<file path="src/rtl/cordic_arb_pkg.sv">
// Shared types and default parameters for the CORDIC engine arbiter.
package cordic_arb_pkg;

    localparam int DEF_NREQ    = 4;
    localparam int DEF_W       = 32;
    localparam int DEF_TIMEOUT = 64;

    typedef enum logic [1:0] {
        IDLE,
        ISSUE,
        WAIT,
        RESP
    } arb_state_t;

endpackage

</file>
<file path="src/rtl/cordic_arb_if.sv">
// Requester-side bus of the CORDIC arbiter: valid/ready requests and one-cycle responses.
interface cordic_arb_if
    import cordic_arb_pkg::*;
#(
    parameter int NREQ = DEF_NREQ,
    parameter int W    = DEF_W
);
    logic [NREQ-1:0]   req_valid;
    logic [NREQ*W-1:0] req_angle;
    logic [NREQ-1:0]   req_ready;
    logic [NREQ-1:0]   rsp_valid;
    logic [W-1:0]      rsp_sin;
    logic [W-1:0]      rsp_cos;
    logic              rsp_err;

    modport master (
        output req_valid, req_angle,
        input  req_ready, rsp_valid, rsp_sin, rsp_cos, rsp_err
    );

    modport slave (
        input  req_valid, req_angle,
        output req_ready, rsp_valid, rsp_sin, rsp_cos, rsp_err
    );
endinterface

</file>
<file path="src/rtl/cordic_rr_picker.sv">
// Combinational round-robin picker: first set request at or above rr_ptr, wrapping mod NREQ.
module cordic_rr_picker
    import cordic_arb_pkg::*;
#(
    parameter  int NREQ = DEF_NREQ,
    localparam int IW   = $clog2(NREQ)
) (
    input  logic [NREQ-1:0] req,
    input  logic [IW-1:0]   rr_ptr,
    output logic [NREQ-1:0] grant,
    output logic [IW-1:0]   grant_idx,
    output logic            req_any
);
    logic [IW-1:0] j;

    // NOTE: every output gets a default before the loop so no path leaves one unassigned (no latch).
    always_comb begin
        grant     = '0;
        grant_idx = '0;
        req_any   = 1'b0;
        j         = '0;
        for (int k = 0; k < NREQ; k++) begin
            j = IW'((int'(rr_ptr) + k) % NREQ);
            if (!req_any && req[j]) begin
                req_any   = 1'b1;
                grant_idx = j;
                grant[j]  = 1'b1;
            end
        end
    end
endmodule

</file>
<file path="src/rtl/cordic_arbiter.sv">
// Round-robin arbiter sharing one CORDIC engine among NREQ requesters.
// Optional WAIT-state watchdog enabled by defining CORDIC_ARB_TIMEOUT_EN.
module cordic_arbiter
    import cordic_arb_pkg::*;
#(
    parameter int NREQ    = DEF_NREQ,
    parameter int W       = DEF_W,
    parameter int TIMEOUT = DEF_TIMEOUT
) (
    input  logic          clk,
    input  logic          rst_n,
    cordic_arb_if.slave   bus,
    output logic          busy,
    output logic [W-1:0]  cor_angle,
    output logic          cor_start,
    input  logic [W-1:0]  cor_sin,
    input  logic [W-1:0]  cor_cos,
    input  logic          cor_finish
);
    localparam int IW = $clog2(NREQ);

    arb_state_t      state, state_nxt;
    logic [IW-1:0]   rr_ptr, owner;
    logic [NREQ-1:0] grant;
    logic [IW-1:0]   grant_idx;
    logic            req_any;
    logic [W-1:0]    sel_angle;
    logic            expired;

    cordic_rr_picker #(.NREQ(NREQ)) u_picker (
        .req       (bus.req_valid),
        .rr_ptr    (rr_ptr),
        .grant     (grant),
        .grant_idx (grant_idx),
        .req_any   (req_any)
    );

    always_comb begin
        sel_angle = '0;
        for (int k = 0; k < NREQ; k++) begin
            if (grant_idx == IW'(k)) sel_angle = bus.req_angle[k*W +: W];
        end
    end

`ifdef CORDIC_ARB_TIMEOUT_EN
    localparam int CW = ($clog2(TIMEOUT + 1) > 8) ? $clog2(TIMEOUT + 1) : 8;
    logic [CW-1:0] wait_cnt;

    always_ff @(posedge clk) begin
        if (!rst_n)              wait_cnt <= '0;
        else if (state == ISSUE) wait_cnt <= '0;
        else if (state == WAIT)  wait_cnt <= wait_cnt + 1'b1;
    end

    // The count reaches TIMEOUT on the edge leaving this cycle, so expiry is flagged one count early.
    assign expired = (state == WAIT) && (wait_cnt == CW'(TIMEOUT - 1));
`else
    localparam int timeout_unused = TIMEOUT;
    assign expired = 1'b0;
`endif

    always_comb begin
        state_nxt = state;
        unique case (state)
            IDLE:    if (req_any) state_nxt = ISSUE;
            ISSUE:   state_nxt = WAIT;
            WAIT:    if (cor_finish || expired) state_nxt = RESP;
            RESP:    state_nxt = IDLE;
            default: state_nxt = IDLE;
        endcase
    end

    assign bus.req_ready = (state == IDLE) ? grant : '0;
    assign busy          = (state != IDLE);
    assign cor_start     = (state == ISSUE);

    // NOTE: registered state uses non-blocking assignments so every flop samples pre-edge values.
    always_ff @(posedge clk) begin
        if (!rst_n) begin
            state         <= IDLE;
            rr_ptr        <= '0;
            owner         <= '0;
            cor_angle     <= '0;
            bus.rsp_valid <= '0;
            bus.rsp_sin   <= '0;
            bus.rsp_cos   <= '0;
            bus.rsp_err   <= 1'b0;
        end else begin
            state         <= state_nxt;
            bus.rsp_valid <= '0;
            if (state == IDLE && req_any) begin
                owner     <= grant_idx;
                cor_angle <= sel_angle;
            end
            // A finish on the expiry cycle wins: the engine's result is still good.
            if (state == WAIT && (cor_finish || expired)) begin
                bus.rsp_valid <= NREQ'(1) << owner;
                bus.rsp_sin   <= cor_finish ? cor_sin : '0;
                bus.rsp_cos   <= cor_finish ? cor_cos : '0;
                bus.rsp_err   <= !cor_finish;
            end
            if (state == RESP) begin
                rr_ptr <= (owner == IW'(NREQ - 1)) ? '0 : owner + 1'b1;
            end
        end
    end
endmodule

</file>
<file path="src/flat_wrapper.sv">
// flat-port wrapper written by rule: the top's interface ports become plain ports
module cordic_arbiter_flat import cordic_arb_pkg::*;
#(
    parameter int NREQ    = DEF_NREQ,
    parameter int W       = DEF_W,
    parameter int TIMEOUT = DEF_TIMEOUT
)
  (clk, rst_n, busy, cor_angle, cor_start, cor_sin, cor_cos, cor_finish, bus_req_valid, bus_req_angle, bus_req_ready, bus_rsp_valid, bus_rsp_sin, bus_rsp_cos, bus_rsp_err);
  cordic_arb_if #(.NREQ(NREQ), .W(W)) bus_i ();
  input  logic clk;
  input  logic rst_n;
  output logic busy;
  output logic [W-1:0] cor_angle;
  output logic cor_start;
  input  logic [W-1:0] cor_sin;
  input  logic [W-1:0] cor_cos;
  input  logic cor_finish;
  input wire logic [$bits(bus_i.req_valid)-1:0] bus_req_valid;
  input wire logic [$bits(bus_i.req_angle)-1:0] bus_req_angle;
  output wire logic [$bits(bus_i.req_ready)-1:0] bus_req_ready;
  output wire logic [$bits(bus_i.rsp_valid)-1:0] bus_rsp_valid;
  output wire logic [$bits(bus_i.rsp_sin)-1:0] bus_rsp_sin;
  output wire logic [$bits(bus_i.rsp_cos)-1:0] bus_rsp_cos;
  output wire logic [$bits(bus_i.rsp_err)-1:0] bus_rsp_err;
  assign bus_i.req_valid = bus_req_valid;
  assign bus_i.req_angle = bus_req_angle;
  assign bus_req_ready = bus_i.req_ready;
  assign bus_rsp_valid = bus_i.rsp_valid;
  assign bus_rsp_sin = bus_i.rsp_sin;
  assign bus_rsp_cos = bus_i.rsp_cos;
  assign bus_rsp_err = bus_i.rsp_err;
  cordic_arbiter #(.NREQ(NREQ), .W(W), .TIMEOUT(TIMEOUT)) u_core (.clk(clk), .rst_n(rst_n), .bus(bus_i), .busy(busy), .cor_angle(cor_angle), .cor_start(cor_start), .cor_sin(cor_sin), .cor_cos(cor_cos), .cor_finish(cor_finish));
endmodule
</file>
<file path="config.mk">
export PLATFORM = ihp-sg13g2
export DESIGN_NAME = cordic_arbiter_flat
export DESIGN_NICKNAME = d
export VERILOG_FILES = /design/src/rtl/cordic_arb_pkg.sv /design/src/rtl/cordic_arb_if.sv /design/src/rtl/cordic_rr_picker.sv /design/src/rtl/cordic_arbiter.sv /design/src/flat_wrapper.sv
export SDC_FILE = /design/constraint.sdc
export NUM_CORES = 1
export LEC_CHECK = 0
export BUFFER_PORTS_ARGS = -buffer_cell sg13g2_buf_2
export CORE_ASPECT_RATIO = 0.5
export CORE_MARGIN = 22
export CORE_UTILIZATION = 52
export CTS_BUF_LIST = sg13g2_buf_4 sg13g2_buf_8 sg13g2_buf_16
export CTS_CLUSTER_DIAMETER = 30
export DETAILED_ROUTE_END_ITERATION = 7
export GPL_TIMING_DRIVEN = 0
export MAX_ROUTING_LAYER = Metal4
export PLACE_DENSITY = 0.88
export RECOVER_POWER = 25
export SLEW_MARGIN = 10
export SYNTH_ARGS = -nofsm -noshare
export SYNTH_HDL_FRONTEND = slang
export SYNTH_HIERARCHICAL = 1
export SYNTH_SLANG_ARGS = --single-unit
export TNS_END_PERCENT = 20
</file>
<file path="constraint.sdc">
create_clock -name clk -period 2.4 [get_ports clk]
set_clock_uncertainty 0.05 [all_clocks]
set_input_delay 0.24 -clock clk [delete_from_list [all_inputs] [get_ports clk]]
set_output_delay 0.24 -clock clk [all_outputs]
set_load 0.1 [all_outputs]
</file>
Word level (Yosys, flattened, before mapping)
Index checks and enable logic that the tools add are counted.

cells by class
  bitwise operators = 3
  shift operators = 1
  equality and inequality tests = 9
  muxes and demuxes = 39
  order comparisons = 8
  add/sub/neg operators = 4
  reduce and logical (&&, ||, !) cells = 18

operators with widths
  kind                                                                                  count
  32-bit two-way mux                                                                    6
  4-bit two-way mux                                                                     5
  2-bit two-way mux                                                                     7
  2-bit by 3-bit < comparator with 1-bit output (second input constant)                 4
  1-bit two-way mux                                                                     12
  4-bit bitwise OR                                                                      3
  2-bit == test (second input constant)                                                 5
  1-bit logical AND                                                                     9
  1-bit binary-select mux with 2-bit select                                             4
  1-bit demux with 2-bit select                                                         4
  2-bit by 1-bit greater-or-equal comparator with 1-bit output (second input constant)  4
  2-bit one-hot mux with 4 select lines                                                 1
  2-bit by 1-bit adder with 2-bit output (second input constant)                        2
  2-bit adder (second input constant)                                                   2
  2-bit by 1-bit == test with 1-bit output (second input constant)                      2
  1-bit zero test                                                                       4
  2-bit zero test                                                                       2
  2-bit AND reduction                                                                   2
  1-bit by 2-bit left shift with 4-bit output (first input constant)                    1
  2-bit by 1-bit != test with 1-bit output (second input constant)                      1
  2-bit != test (second input constant)                                                 1
  2-bit nonzero test                                                                    1

storage, ports and cells
  input bits = 199
  output and inout bits = 107
  logic and storage cells = 90
  register bits = 107

Longest topological paths before layout
Gate-level depths: netlist of run 1.

  word-level depth = 17
  mapped depth = 9
  gate-level depth less buffers = 6

Cells and area by module
Netlist of run 1, hierarchy kept.

modules (own cells, without submodules)
  module            instances  area each (µm²)  cells an instance  seq. area each (µm²)
  cordic_arbiter    1          10,024.6         442                5,241.8
  cordic_rr_picker  1          303.0            31                 0.0

Least setup slack after synthesis of run 1
Ideal clock, no wire load.

  path type = input to register
  start = in bus_req_valid[1]
  end = reg u_core.cor_angle[10]
  arrival = 1.107 ns
  buffers on the path = 2
  setup slack = 1.120 ns
  setup time = 0.123 ns
  stages on the path = 8
  required time = 2.227 ns
  cells stage by stage = inv_2 a21o_1 a221oi_1 buf_4 buf_8 mux4_1 nand4_1 o21ai_1

on the way
  longest elaborated chain between the ends = 17
  elaborated cells on any way between the ends = 31
  those cells by class = eq/ne: 3; mux: 20; reduce/logical: 8

RTL lines
  element                                    RTL line                source
  start: declaration                         flat_wrapper.sv:18      input wire logic [$bits(bus_i.req_valid)-1:0] bus_req_valid;
  1-bit binary-select mux with 2-bit select  cordic_rr_picker.sv:24  if (!req_any && req[j]) begin
  1-bit two-way mux (implied by the code)    cordic_rr_picker.sv:24
  1-bit two-way mux                          cordic_rr_picker.sv:24
  1-bit zero test                            cordic_rr_picker.sv:24
  1-bit logical AND                          cordic_rr_picker.sv:24
  1-bit two-way mux                          cordic_rr_picker.sv:24
  1-bit zero test                            cordic_rr_picker.sv:24
  1-bit logical AND                          cordic_rr_picker.sv:24
  1-bit two-way mux                          cordic_rr_picker.sv:24
  1-bit zero test                            cordic_rr_picker.sv:24
  1-bit logical AND                          cordic_rr_picker.sv:24
  2-bit two-way mux (*)                      cordic_rr_picker.sv:24
  via u_core.grant_idx[0]                    cordic_arbiter.sv:25    logic [IW-1:0] grant_idx;
  2-bit zero test                            cordic_arbiter.sv:41    if (grant_idx == IW'(k)) sel_angle = bus.req_angle[k*W +: W];
  32-bit two-way mux (3 in series)           cordic_arbiter.sv:41
  32-bit two-way mux (*)                     cordic_arbiter.sv:41
  end signal: assignment                     cordic_arbiter.sv:93    cor_angle <= sel_angle;
  end: declaration                           cordic_arbiter.sv:14    output logic [W-1:0] cor_angle,

The timed path passes the listed nets; every way through them passes the cells marked *. The select of a mux whose other input is x is not followed.
A chain may end at the register's enable or synchronous reset.

Worst setup path after layout of run 1
  start = reg u_core.rr_ptr[1]
  end = reg u_core.cor_angle[5]

on the way
  longest elaborated chain between the ends = 17
  elaborated cells on any way between the ends = 34
  those cells by class = add/sub: 3; eq/ne: 3; mux: 20; reduce/logical: 8

RTL lines
  element                                                                          RTL line                source
  start: declaration                                                               cordic_arbiter.sv:23    logic [IW-1:0] rr_ptr, owner;
  start signal: assignment                                                         cordic_arbiter.sv:103   rr_ptr <= (owner == IW'(NREQ - 1)) ? '0 : owner + 1'b1;
  branches (longest 11 deep; another with 2-bit by 1-bit adder with 2-bit output)  --
  2-bit two-way mux (*)                                                            cordic_rr_picker.sv:24
  via u_core.grant_idx[0]                                                          cordic_arbiter.sv:25
  2-bit zero test                                                                  cordic_arbiter.sv:41
  32-bit two-way mux (3 in series)                                                 cordic_arbiter.sv:41
  32-bit two-way mux (*)                                                           cordic_arbiter.sv:41

Mark *: on every way through the listed nets, which the timed path passes. The select of a mux whose other input is x is not followed.

==> impl_metrics.csv, run 1 <==
group,metric,value,unit
status,status,"finished, violations left",
status,violations,"fanout limit",
detailed_routing,dr.pass1.iters,4,
floorplanning,die_w,243.3,µm
yosys,yosysTopAreaCell,"dfrbpq_1",
floorplanning,ios,306,
critical_path,crit_required,2.51,ns
placed_design,dp_hpwl,24320,µm
finish,design_area,0.01474,mm²
timing,drv_fanout,1,
detailed_routing,wirelength,28790,µm
timing,hold_viol,0,
yosys,synthCells,473,
grt,antenna_found_initial,0,
critical_path,worstSetupPathType,"flip-flop to flip-flop",
yosys,ys_seq_area_frac,0.5076,
flow_run,cap_viol_max_count,0,
yosys,ys_types,31,
floorplanning,tap_cells,0,
detailed_routing,wl_per_cell,30.56,µm
detailed_routing,vias_per_cell,5.323,
critical_path,path_max_fanout,8,
placed_design,placed_area,0.01412,mm²
yosys,avgSynthCellArea,21.83,µm²
floorplanning,rows,26,
clock_network,hold_buffers,0,
placed_design,portBuffers,304,
critical_path,start_kind,"flip-flop",
clock_network,cts_setup_buffers,0,
clock_network,cts.clk_slew.worst_paths,0.03,ns
hold_path,hp-class,"input pin to flip-flop",
grt,use_metal4,0.003277,
finish,diodes,0,
critical_path,end_kind,"flip-flop",
power,leakagePower,0.4146,µW
finish,fill_cells,856,
clock_network,clockBufferDepth,2,
grt,metal3_usage,0.1400,
timing,max_freq,508.3,MHz
clock_network,clock-sinks,107,
grt,grt_pass1_vias,5232,
timing,final-setup-viol-count,0,
detailed_routing,vias,5014,
clock_network,clk_latency,0.29,ns
power,powerDensity,391.9,mW/mm²
floorplanning,initial_core_util,0.5275,
finish,syn_to_final_growth,42.69,%
yosys,synth_top_cell_area_share,0.5076,
timing,fin_crit_sh,0.8197,
detailed_routing,drc,0,
timing,slew_viol_final,0,
timing,relSlewSlack,0.8161,
power,fin_total_pwr,5775,µW
yosys,synth_warnings,5,
timing,grt_setup_unrepaired,"no",
timing,fin_crit,1.967,ns
grt,overflow,0,
clock_network,cts-resized-gates,0,
yosys,ys.flop_type,"dfrbpq_1",
grt,metal2_usage,0.3036,
grt,grt_usage,0.1481,
clock_network,cts_root_buf,"buf_8",
critical_path,crit_arrival,2.07,ns
grt,busiest_layer,"Metal2",
yosys,synth_seq_cells,107,
floorplanning,dieArea,0.03495,mm²
timing,worst_slew_pin_slew,0.4611,ns
clock_network,h-tree-depth,4,
detailed_routing,antenna_left,0,
finish,fin_nets,1138,
clock_network,numCtsBuffers,17,
yosys,synthesis.area,0.01033,mm²
yosys,synth.area.top_cells,"dfrbpq_1 51%, mux4_1 12%, mux2_1 11%, and2_1 6.2%, nand4_1 3.5%",
clock_network,cts_tree,"built",
finish,drive_above_1_share,0.3270,
grt,grt_max_degree,17,
grt,grt_pass1_wl,40750,µm
floorplanning,die_h,143.7,µm
timing,finalSetupTns,0,ns
placed_design,globalplace.congestion,0.7881,
power,ir_worst_vdd,6.431,mV
detailed_routing,drt-initial-drc-count,304,
floorplanning,core_area,0.01958,mm²
worst paths after layout:
path                                        start                          endpoint  slack (ns)  cells past startpoint
hold reg to reg   u_core/bus.rsp_err$_SDFFE_PN0P_   u_core/bus.rsp_err$_SDFFE_PN0P_        0.23                      1
setup / recovery    u_core/rr_ptr[1]$_SDFFE_PN0P_  u_core/cor_angle[5]$_SDFFE_PN0P_        0.43                     10
hold / removal                         cor_finish      u_core/state[0]$_SDFFE_PN0P_        0.11                      3
setup reg to reg    u_core/rr_ptr[1]$_SDFFE_PN0P_  u_core/cor_angle[5]$_SDFFE_PN0P_        0.43                     10
cell usage in the layout (no fill, tap or decap):
cell / instances
nor2_2: 1
a221oi_1: 2
dfrbpq_1: 107
nor3_1: 2
inv_1: 45
buf_16: 19
a21oi_1: 11
nor4_1: 2
a21o_1: 4
tiehi: 107
nor2_1: 3
inv_2: 2
and2_1: 71
buf_1: 97
buf_2: 273
nand2_1: 3
buf_4: 2
or2_2: 1
o21ai_1: 38
and3_1: 1
mux2_1: 65
nand4_1: 33
nor3_2: 1
mux4_1: 32
nand3_1: 2
nor2b_1: 4
xnor2_1: 1
nand2b_1: 2
nand3b_1: 1
buf_8: 9
xor2_1: 1
where the power goes:
| part | switching (µW) | internal [µW] |
|---|---|---|
| logic | 1010 | 549 |
| registers | 54.4 | 2650 |
| clock network | 509 | 1000 |
| total | 1570 | 4200 |
state kept, by name, indices dropped and copies added, names as in the netlist:
signal and count:
u_core/bus.rsp_err 1, u_core/cor_angle 32, u_core/bus.rsp_valid 4, u_core/state 2, u_core/bus.rsp_cos 32, u_core/owner 2
u_core/bus.rsp_sin 32, u_core/rr_ptr 2
critical path, stage by stage, from the launching register on:
cell,delay [ns]
dfrbpq_1,0.19
buf_8,0.08
buf_1,0.13
a21o_1,0.13
a221oi_1,0.18
buf_4,0.20
buf_8,0.10
buf_1,0.32
mux4_1,0.27
nand4_1,0.12
o21ai_1,0.06
layer usage:
| metal | share of wire | up-vias | wire, µm |
|---|---|---|---|
| Metal5 | 0 | - | 0 |
| Metal4 | 0.031 | 0 | 892 |
| Metal3 | 0.36 | 114 | 10370 |
| Metal2 | 0.61 | 2289 | 17530 |
| Metal1 | - | 2611 | - |
metrics by stage:
step           std cells  worst slack (ns)  hold slack, ns  utilization
2_1_floorplan        579             1.120          0.2380            -
3_3_place_gp         883            0.8617          0.2185       0.7077
3_5_place_dp         920            0.4479          0.2192       0.7214
4_1_cts              942            0.4347          0.1037       0.7611
5_1_grt              942            0.2904          0.1144       0.7527
6_report             942            0.4326          0.1119       0.7527
cell usage after synthesis (4+ instances only):
cell type and n:
and2_1 71, o21ai_1 38, mux4_1 32, dfrbpq_1 107, nand4_1 33, buf_8 13
mux2_1 65, inv_1 40, a21oi_1 11, buf_2 10, nor2b_1 4, buf_1 13
a21o_1 4
area by class of cell:
| class | count | area, µm² | area share |
|---|---|---|---|
| Buffer | 42 | 578.8 | 0.03928 |
| Clock buffer | 17 | 749.3 | 0.05085 |
| Clock inverter | 5 | 27.22 | 0.001847 |
| Inverter | 42 | 232.2 | 0.01576 |
| Multi-Input combinational cell | 281 | 4175 | 0.2833 |
| Sequential cell | 107 | 5242 | 0.3557 |
| Tie cell | 107 | 776.6 | 0.05270 |
| Timing Repair Buffer | 341 | 2956 | 0.2006 |
cells by family (layout without fill, tap and decap cells):
group | after synthesis | count (layout) | share of synthesized area
DFF | 107 | 107 | 0.5076
muxes | 97 | 97 | 0.2323
AOI/OAI and AO/OA | 55 | 55 | 0.05077
other | 1 | 107 | 0.0007027
xor gates and xnor gates | 2 | 2 | 0.002811
buffers and inverters | 84 | 447 | 0.08749
and+or+nand+nor | 127 | 127 | 0.1184
(Power assumes the default switching activity.)
==> run 2: changes to the inputs <==
--- a/config.mk
+++ b/config.mk
@@ -8,13 +8,13 @@
 export BUFFER_PORTS_ARGS = -buffer_cell sg13g2_buf_2
 export CORE_ASPECT_RATIO = 0.5
 export CORE_MARGIN = 22
-export CORE_UTILIZATION = 52
+export CORE_UTILIZATION = 44
 export CTS_BUF_LIST = sg13g2_buf_4 sg13g2_buf_8 sg13g2_buf_16
 export CTS_CLUSTER_DIAMETER = 30
 export DETAILED_ROUTE_END_ITERATION = 7
 export GPL_TIMING_DRIVEN = 0
 export MAX_ROUTING_LAYER = Metal4
-export PLACE_DENSITY = 0.88
+export PLACE_DENSITY = 0.79
 export RECOVER_POWER = 25
 export SLEW_MARGIN = 10
 export SYNTH_ARGS = -nofsm -noshare
==> constraint.sdc (replaced) <==
create_clock -name clk -period 1.7 [get_ports clk]
set_clock_uncertainty 0.05 [all_clocks]
set_input_delay 0.17 -clock clk [delete_from_list [all_inputs] [get_ports clk]]
set_output_delay 0.17 -clock clk [all_outputs]
set_load 0.1 [all_outputs]
==> impl_metrics.csv, run 2 (synthesized netlist as in run 1, its figures left out) <==
group,metric,value,unit
status,status,"finished, violations left",
status,violations,"fanout limit",
finish,reg.largest.list,"u_core/bus.rsp_cos: 32 flops, u_core/bus.rsp_sin: 32 flops, u_core/cor_angle: 32 flops",
critical_path,path_max_fanout,8,
clock_network,numCtsBuffers,17,
floorplanning,ios,306,
finish,mostFrequentLayoutCell,"buf_2",
timing,fin_crit,1.622,ns
critical_path,path_buf_inv,6,
timing,drv_fanout,1,
placed_design,dp_hpwl,24730,µm
clock_network,clock-sinks,107,
critical_path,start_kind,"flip-flop",
critical_path,end_kind,"output pin",
grt,grt_max_degree,17,
detailed_routing,dr.pass1.iters,4,
floorplanning,rows,28,
finish,diodes,0,
critical_path,crit_cells,8,
critical_path,crit_chain,"buf_8 > nor2_2 > buf_4 > buf_2 > buf_2 > buf_2 > and2_1 > buf_8",
clock_network,cts_root_buf,"buf_8",
critical_path,crit_end,"bus_req_ready[3]",
detailed_routing,vias_per_cell,5.270,
timing,hold_viol,0,
critical_path,crit_start,"u_core/state[1]$_SDFFE_PN0P_",
critical_path,crit_required,1.48,ns
finish,final_cell_mix,"266 x buf_2, 107 x tiehi, 106 x dfrbpq_1",
floorplanning,die_w,260.7,µm
finish,fin_nets,1140,
critical_path,crit_path_top_delay_cell,"dfrbpq_1",
detailed_routing,wirelength,28700,µm
clock_network,clk_latency,0.30,ns
detailed_routing,vias,4975,
critical_path,regToRegStartpoint,"u_core/rr_ptr[1]$_SDFFE_PN0P_",
placed_design,portBuffers,304,
grt,overflow,0,
critical_path,worst_r2r_path_depth,11,
critical_path,worstSetupPathType,"flip-flop to output pin",
floorplanning,die_h,152.3,µm
hold_path,hp-class,"input pin to flip-flop",
critical_path,max_stage_delay,0.18,ns
detailed_routing,drc,0,
detailed_routing,wl_per_cell,30.40,µm
flow_run,cap_viol_max_count,0,
timing,final-setup-viol-count,0,
timing,worst_slew_pin_slew,0.4591,ns
clock_network,clockBufferDepth,2,
critical_path,r2r_slack,0.10,ns
power,leakagePower,0.6046,µW
detailed_routing,drt-initial-drc-count,296,
timing,finalSetupTns,0,ns
floorplanning,core_area,0.02291,mm²
critical_path,crit_arrival,1.40,ns
critical_path,crit_family,"buffers and inverters",
clock_network,cts_tree,"built",
timing,fin_crit_sh,0.9543,
power,ir_worst_vdd,11.25,mV
floorplanning,initial_core_util,0.4507,
critical_path,reg2reg_to,"u_core/cor_angle[21]$_SDFFE_PN0P_",
grt,grt_pass1_wl,41790,µm
timing,slew_viol_final,0,
timing,relSlewSlack,0.8169,
timing,max_freq,616.4,MHz
power,powerDensity,548.5,mW/mm²
detailed_routing,antenna_left,0,
placed_design,globalplace.congestion,0.7902,
clock_network,cts.clk_slew.worst_paths,0.03,ns
floorplanning,tap_cells,0,
placed_design,placed_area,0.01412,mm²
critical_path,cp_common_cell,"buf_2",
finish,design_area,0.01497,mm²
grt,antenna_found_initial,0,
grt,grt_usage,0.1298,
finish,drive_above_1_share,0.3379,
finish,syn_to_final_growth,44.96,%
clock_network,h-tree-depth,4,
floorplanning,dieArea,0.03971,mm²
timing,grt_setup_unrepaired,"yes",
grt,grt_pass1_vias,5308,
## run 2: changes by cell type in the layout (fill, tap and decap cells not counted)
| cell | before | now |
|---|---|---|
| a21oi_1 | 11 | 10 |
| dfrbpq_1 | 107 | 106 |
| buf_2 | 273 | 266 |
| buf_8 | 9 | 21 |
| buf_1 | 97 | 90 |
| a21oi_2 | 0 | 1 |
| dfrbpq_2 | 0 | 1 |
| buf_4 | 2 | 6 |
## run 2: per-stage QoR
step	std cells	hold WS [ns]	setup WS, ns	util	total power (µW)
6_report	944	0.04541	0.07763	0.6534	8212
3_5_place_dp	920	0.2231	-0.2510	0.6164	6084
3_3_place_gp	883	0.2195	0.2091	0.6047	6002
4_1_cts	944	0.03504	0.03574	0.6539	8255
5_1_grt	944	0.04575	-0.005558	0.6534	8463
2_1_floorplan	579	0.2380	0.4295	-	5504
## run 2: cell type report
class | instances | area [µm²]
Buffer | 42 | 664.1
Clock buffer | 17 | 749.3
Clock inverter | 5 | 27.22
Fill cell | 1148 | 7942
Inverter | 42 | 232.2
Multi-Input combinational cell | 281 | 4180
Sequential cell | 107 | 5244
Tie cell | 107 | 776.6
Timing Repair Buffer | 343 | 3097
## run 2: worst reg2reg max path, stage by stage (launching register included)
cell      delay, ns
dfrbpq_2       0.19
buf_8          0.07
buf_4          0.10
a21oi_1        0.07
o21ai_1        0.15
a21oi_2        0.11
buf_8          0.11
buf_8          0.08
buf_4          0.11
mux4_1         0.22
nand4_1        0.15
o21ai_1        0.06
## run 2: per-layer routing
layer	routed length, µm	part of all wire	up-vias	global-route usage
Metal5	0	0	-	-
Metal4	885	0.031	0	0.005163
Metal3	10350	0.36	131	0.1247
Metal2	17460	0.61	2223	0.2612
Metal1	-	-	2621	-
## run 2: worst min-delay path by stage
stage                                               to  cells past startpoint  slack, ns                            start
CTS                       u_core/state[0]$_SDFFE_PN0P_                      3       0.04                       cor_finish
global route              u_core/state[0]$_SDFFE_PN0P_                      3       0.05                       cor_finish
finish                    u_core/state[0]$_SDFFE_PN0P_                      3       0.05                       cor_finish
detailed placement     u_core/bus.rsp_err$_SDFFE_PN0P_                      1       0.22  u_core/bus.rsp_err$_SDFFE_PN0P_
floorplan           u_core/bus.rsp_valid[2]$_SDFF_PN0_                      1       0.24     u_core/owner[0]$_SDFFE_PN0P_
global placement       u_core/bus.rsp_err$_SDFFE_PN0P_                      1       0.22  u_core/bus.rsp_err$_SDFFE_PN0P_
## run 2: repair_timing
action	4_1_cts	5_1_grt
hold buffers	0	0
setup buffers	2	0
pin swaps	0	3
setup endpoints to repair	37	31
gates resized for setup	19	13
## run 2: report_power, final
part	switching (µW)	internal [µW]	total [µW]
registers	78.7	3740	3820
clock network	718	1420	2140
logic	1440	824	2260
==> run 3: changes to the inputs <==
--- a/config.mk
+++ b/config.mk
@@ -7,10 +7,10 @@
 export LEC_CHECK = 0
 export BUFFER_PORTS_ARGS = -buffer_cell sg13g2_buf_2
 export CORE_ASPECT_RATIO = 0.5
-export CORE_MARGIN = 22
 export CORE_UTILIZATION = 44
 export CTS_BUF_LIST = sg13g2_buf_4 sg13g2_buf_8 sg13g2_buf_16
 export CTS_CLUSTER_DIAMETER = 30
+export CTS_CLUSTER_SIZE = 7
 export DETAILED_ROUTE_END_ITERATION = 7
 export GPL_TIMING_DRIVEN = 0
 export MAX_ROUTING_LAYER = Metal4
==> constraint.sdc (replaced) <==
create_clock -name clk -period 1.7 [get_ports clk]
set_clock_uncertainty 0.05 [all_clocks]
set_input_delay 0.255 -clock clk [delete_from_list [all_inputs] [get_ports clk]]
set_output_delay 0.255 -clock clk [all_outputs]
set_load 0.1 [all_outputs]
==> impl_metrics.csv, run 3 (synthesized netlist as in run 1, its figures left out) <==
group,metric,value,unit
power,leakagePower,0.6121,µW
critical_path,crit_required,1.39,ns
timing,fin_crit_sh,0.9532,
floorplanning,core_area,0.02286,mm²
grt,grt_max_degree,17,
timing,grt_setup_unrepaired,"no",
power,fin_total_pwr,8238,µW
detailed_routing,antenna_left,0,
clock_network,clk_latency,0.29,ns
critical_path,start_kind,"flip-flop",
finish,reg.largest.list,"u_core/bus.rsp_cos: 32 flops, u_core/bus.rsp_sin: 32 flops, u_core/cor_angle: 32 flops",
grt,grt_pass1_wl,40070,µm
clock_network,clockBufferDepth,2,
finish,fin_util,0.6537,
finish,drive_above_1_share,0.3425,
timing,worst_slew_pin_slew,0.4528,ns
critical_path,worst_r2r_path_depth,11,
finish,mostFrequentLayoutCell,"buf_2",
clock_network,cts_tree,"built",
floorplanning,initial_core_util,0.4517,
placed_design,dp_hpwl,23200,µm
timing,relSlewSlack,0.8194,
flow_run,cap_viol_max_count,0,
critical_path,end_kind,"output pin",
timing,fin_crit,1.620,ns
detailed_routing,drc,0,
timing,drv_fanout,1,
detailed_routing,vias_per_cell,5.302,
placed_design,globalplace.congestion,0.7927,
finish,fin_nets,1142,
finish,final_cell_mix,"273 x buf_2, 107 x tiehi, 106 x dfrbpq_1",
detailed_routing,drt-initial-drc-count,321,
floorplanning,dieArea,0.03607,mm²
hold_path,whs_path_depth,3,
critical_path,crit_arrival,1.32,ns
finish,fin_cells,946,
critical_path,worstSetupPathType,"flip-flop to output pin",
clock_network,clock-sinks,107,
detailed_routing,dr.pass1.iters,5,
floorplanning,tap_cells,0,
finish,syn_to_final_growth,44.69,%
grt,grt_usage,0.1381,
grt,grt_pass1_vias,5386,
status,violations,"fanout limit",
clock_network,cts_root_buf,"buf_8",
detailed_routing,vias,5016,
floorplanning,rows,28,
power,powerDensity,551.3,mW/mm²
detailed_routing,wirelength,27590,µm
timing,finalSetupTns,0,ns
clock_network,numCtsBuffers,17,
timing,final-setup-viol-count,0,
timing,max_freq,617.1,MHz
placed_design,dp_cells,920,
power,ir_worst_vdd,8.739,mV
finish,fill_cells,1105,
grt,antenna_found_initial,0,
floorplanning,die_w,251.7,µm
clock_network,hold_buffers,0,
grt,overflow,0,
finish,diodes,0,
clock_network,h-tree-depth,4,
timing,slew_viol_final,0,
detailed_routing,wl_per_cell,29.17,µm
critical_path,path_max_fanout,8,
placed_design,portBuffers,304,
floorplanning,die_h,143.3,µm
status,status,"finished, violations left",
clock_network,cts.clk_slew.worst_paths,0.03,ns
hold_path,hp-class,"input pin to flip-flop",
floorplanning,ios,306,
timing,hold_viol,0,
==> run 3: layer usage <==
| metal | global-route usage | wire length (µm) |
|---|---|---|
| Metal4 | 0.001123 | 887 |
| Metal5 | - | 0 |
| Metal2 | 0.2770 | 16410 |
| Metal3 | 0.1367 | 10290 |
==> run 3: cell type report <==
class                           instances  area [µm²]  share of cell area
Clock inverter                          5       27.22            0.001821
Sequential cell                       107        5244              0.3509
Buffer                                 42       604.2             0.04043
Tie cell                              107       776.6             0.05197
Timing Repair Buffer                  345        3130              0.2094
Multi-Input combinational cell        281        4180              0.2797
Inverter                               42       232.2             0.01554
Clock buffer                           17       749.3             0.05015
==> run 3: power by group <==
| part | total (µW) | switching [µW] | internal, µW |
|---|---|---|---|
| clock | 2150 | 735 | 1420 |
| combinational | 2270 | 1440 | 835 |
| sequential | 3810 | 77.6 | 3740 |
| total | 8240 | 2250 | 5990 |
==> run 3: repair_timing <==
item                       CTS  global route
setup buffers                2             2
setup endpoints to repair   31            41
gates resized for setup     20            15
pin swaps                    0             2
==> run 3: worst paths after layout <==
path / start / end / slack (ns)
hold reg to reg: u_core/bus.rsp_err$_SDFFE_PN0P_ / u_core/bus.rsp_err$_SDFFE_PN0P_ / 0.23
setup reg to reg: u_core/rr_ptr[1]$_SDFFE_PN0P_ / u_core/cor_angle[16]$_SDFFE_PN0P_ / 0.09
setup / recovery: u_core/state[0]$_SDFFE_PN0P_ / bus_req_ready[3] / 0.08
hold / removal: cor_finish / u_core/state[0]$_SDFFE_PN0P_ / 0.12
==> run 3: through the flow <==
stage          area [µm²]  setup WS [ns]  hold slack, ns
2_1_floorplan       11100         0.4050          0.2380
3_3_place_gp        13850         0.1468          0.2196
3_5_place_dp        14120        -0.2959          0.2203
4_1_cts             15020       0.005215          0.1014
5_1_grt             14940      0.0007532          0.1024
6_report            14940        0.07959          0.1197
==> run 3: worst max-delay path, cell delays in order (launching register included) <==
cell and delay, ns:
dfrbpq_1 0.18, buf_8 0.08, nor2_2 0.11, buf_8 0.10, buf_4 0.12, buf_8 0.09, buf_4 0.10, and2_1 0.12
buf_8 0.12
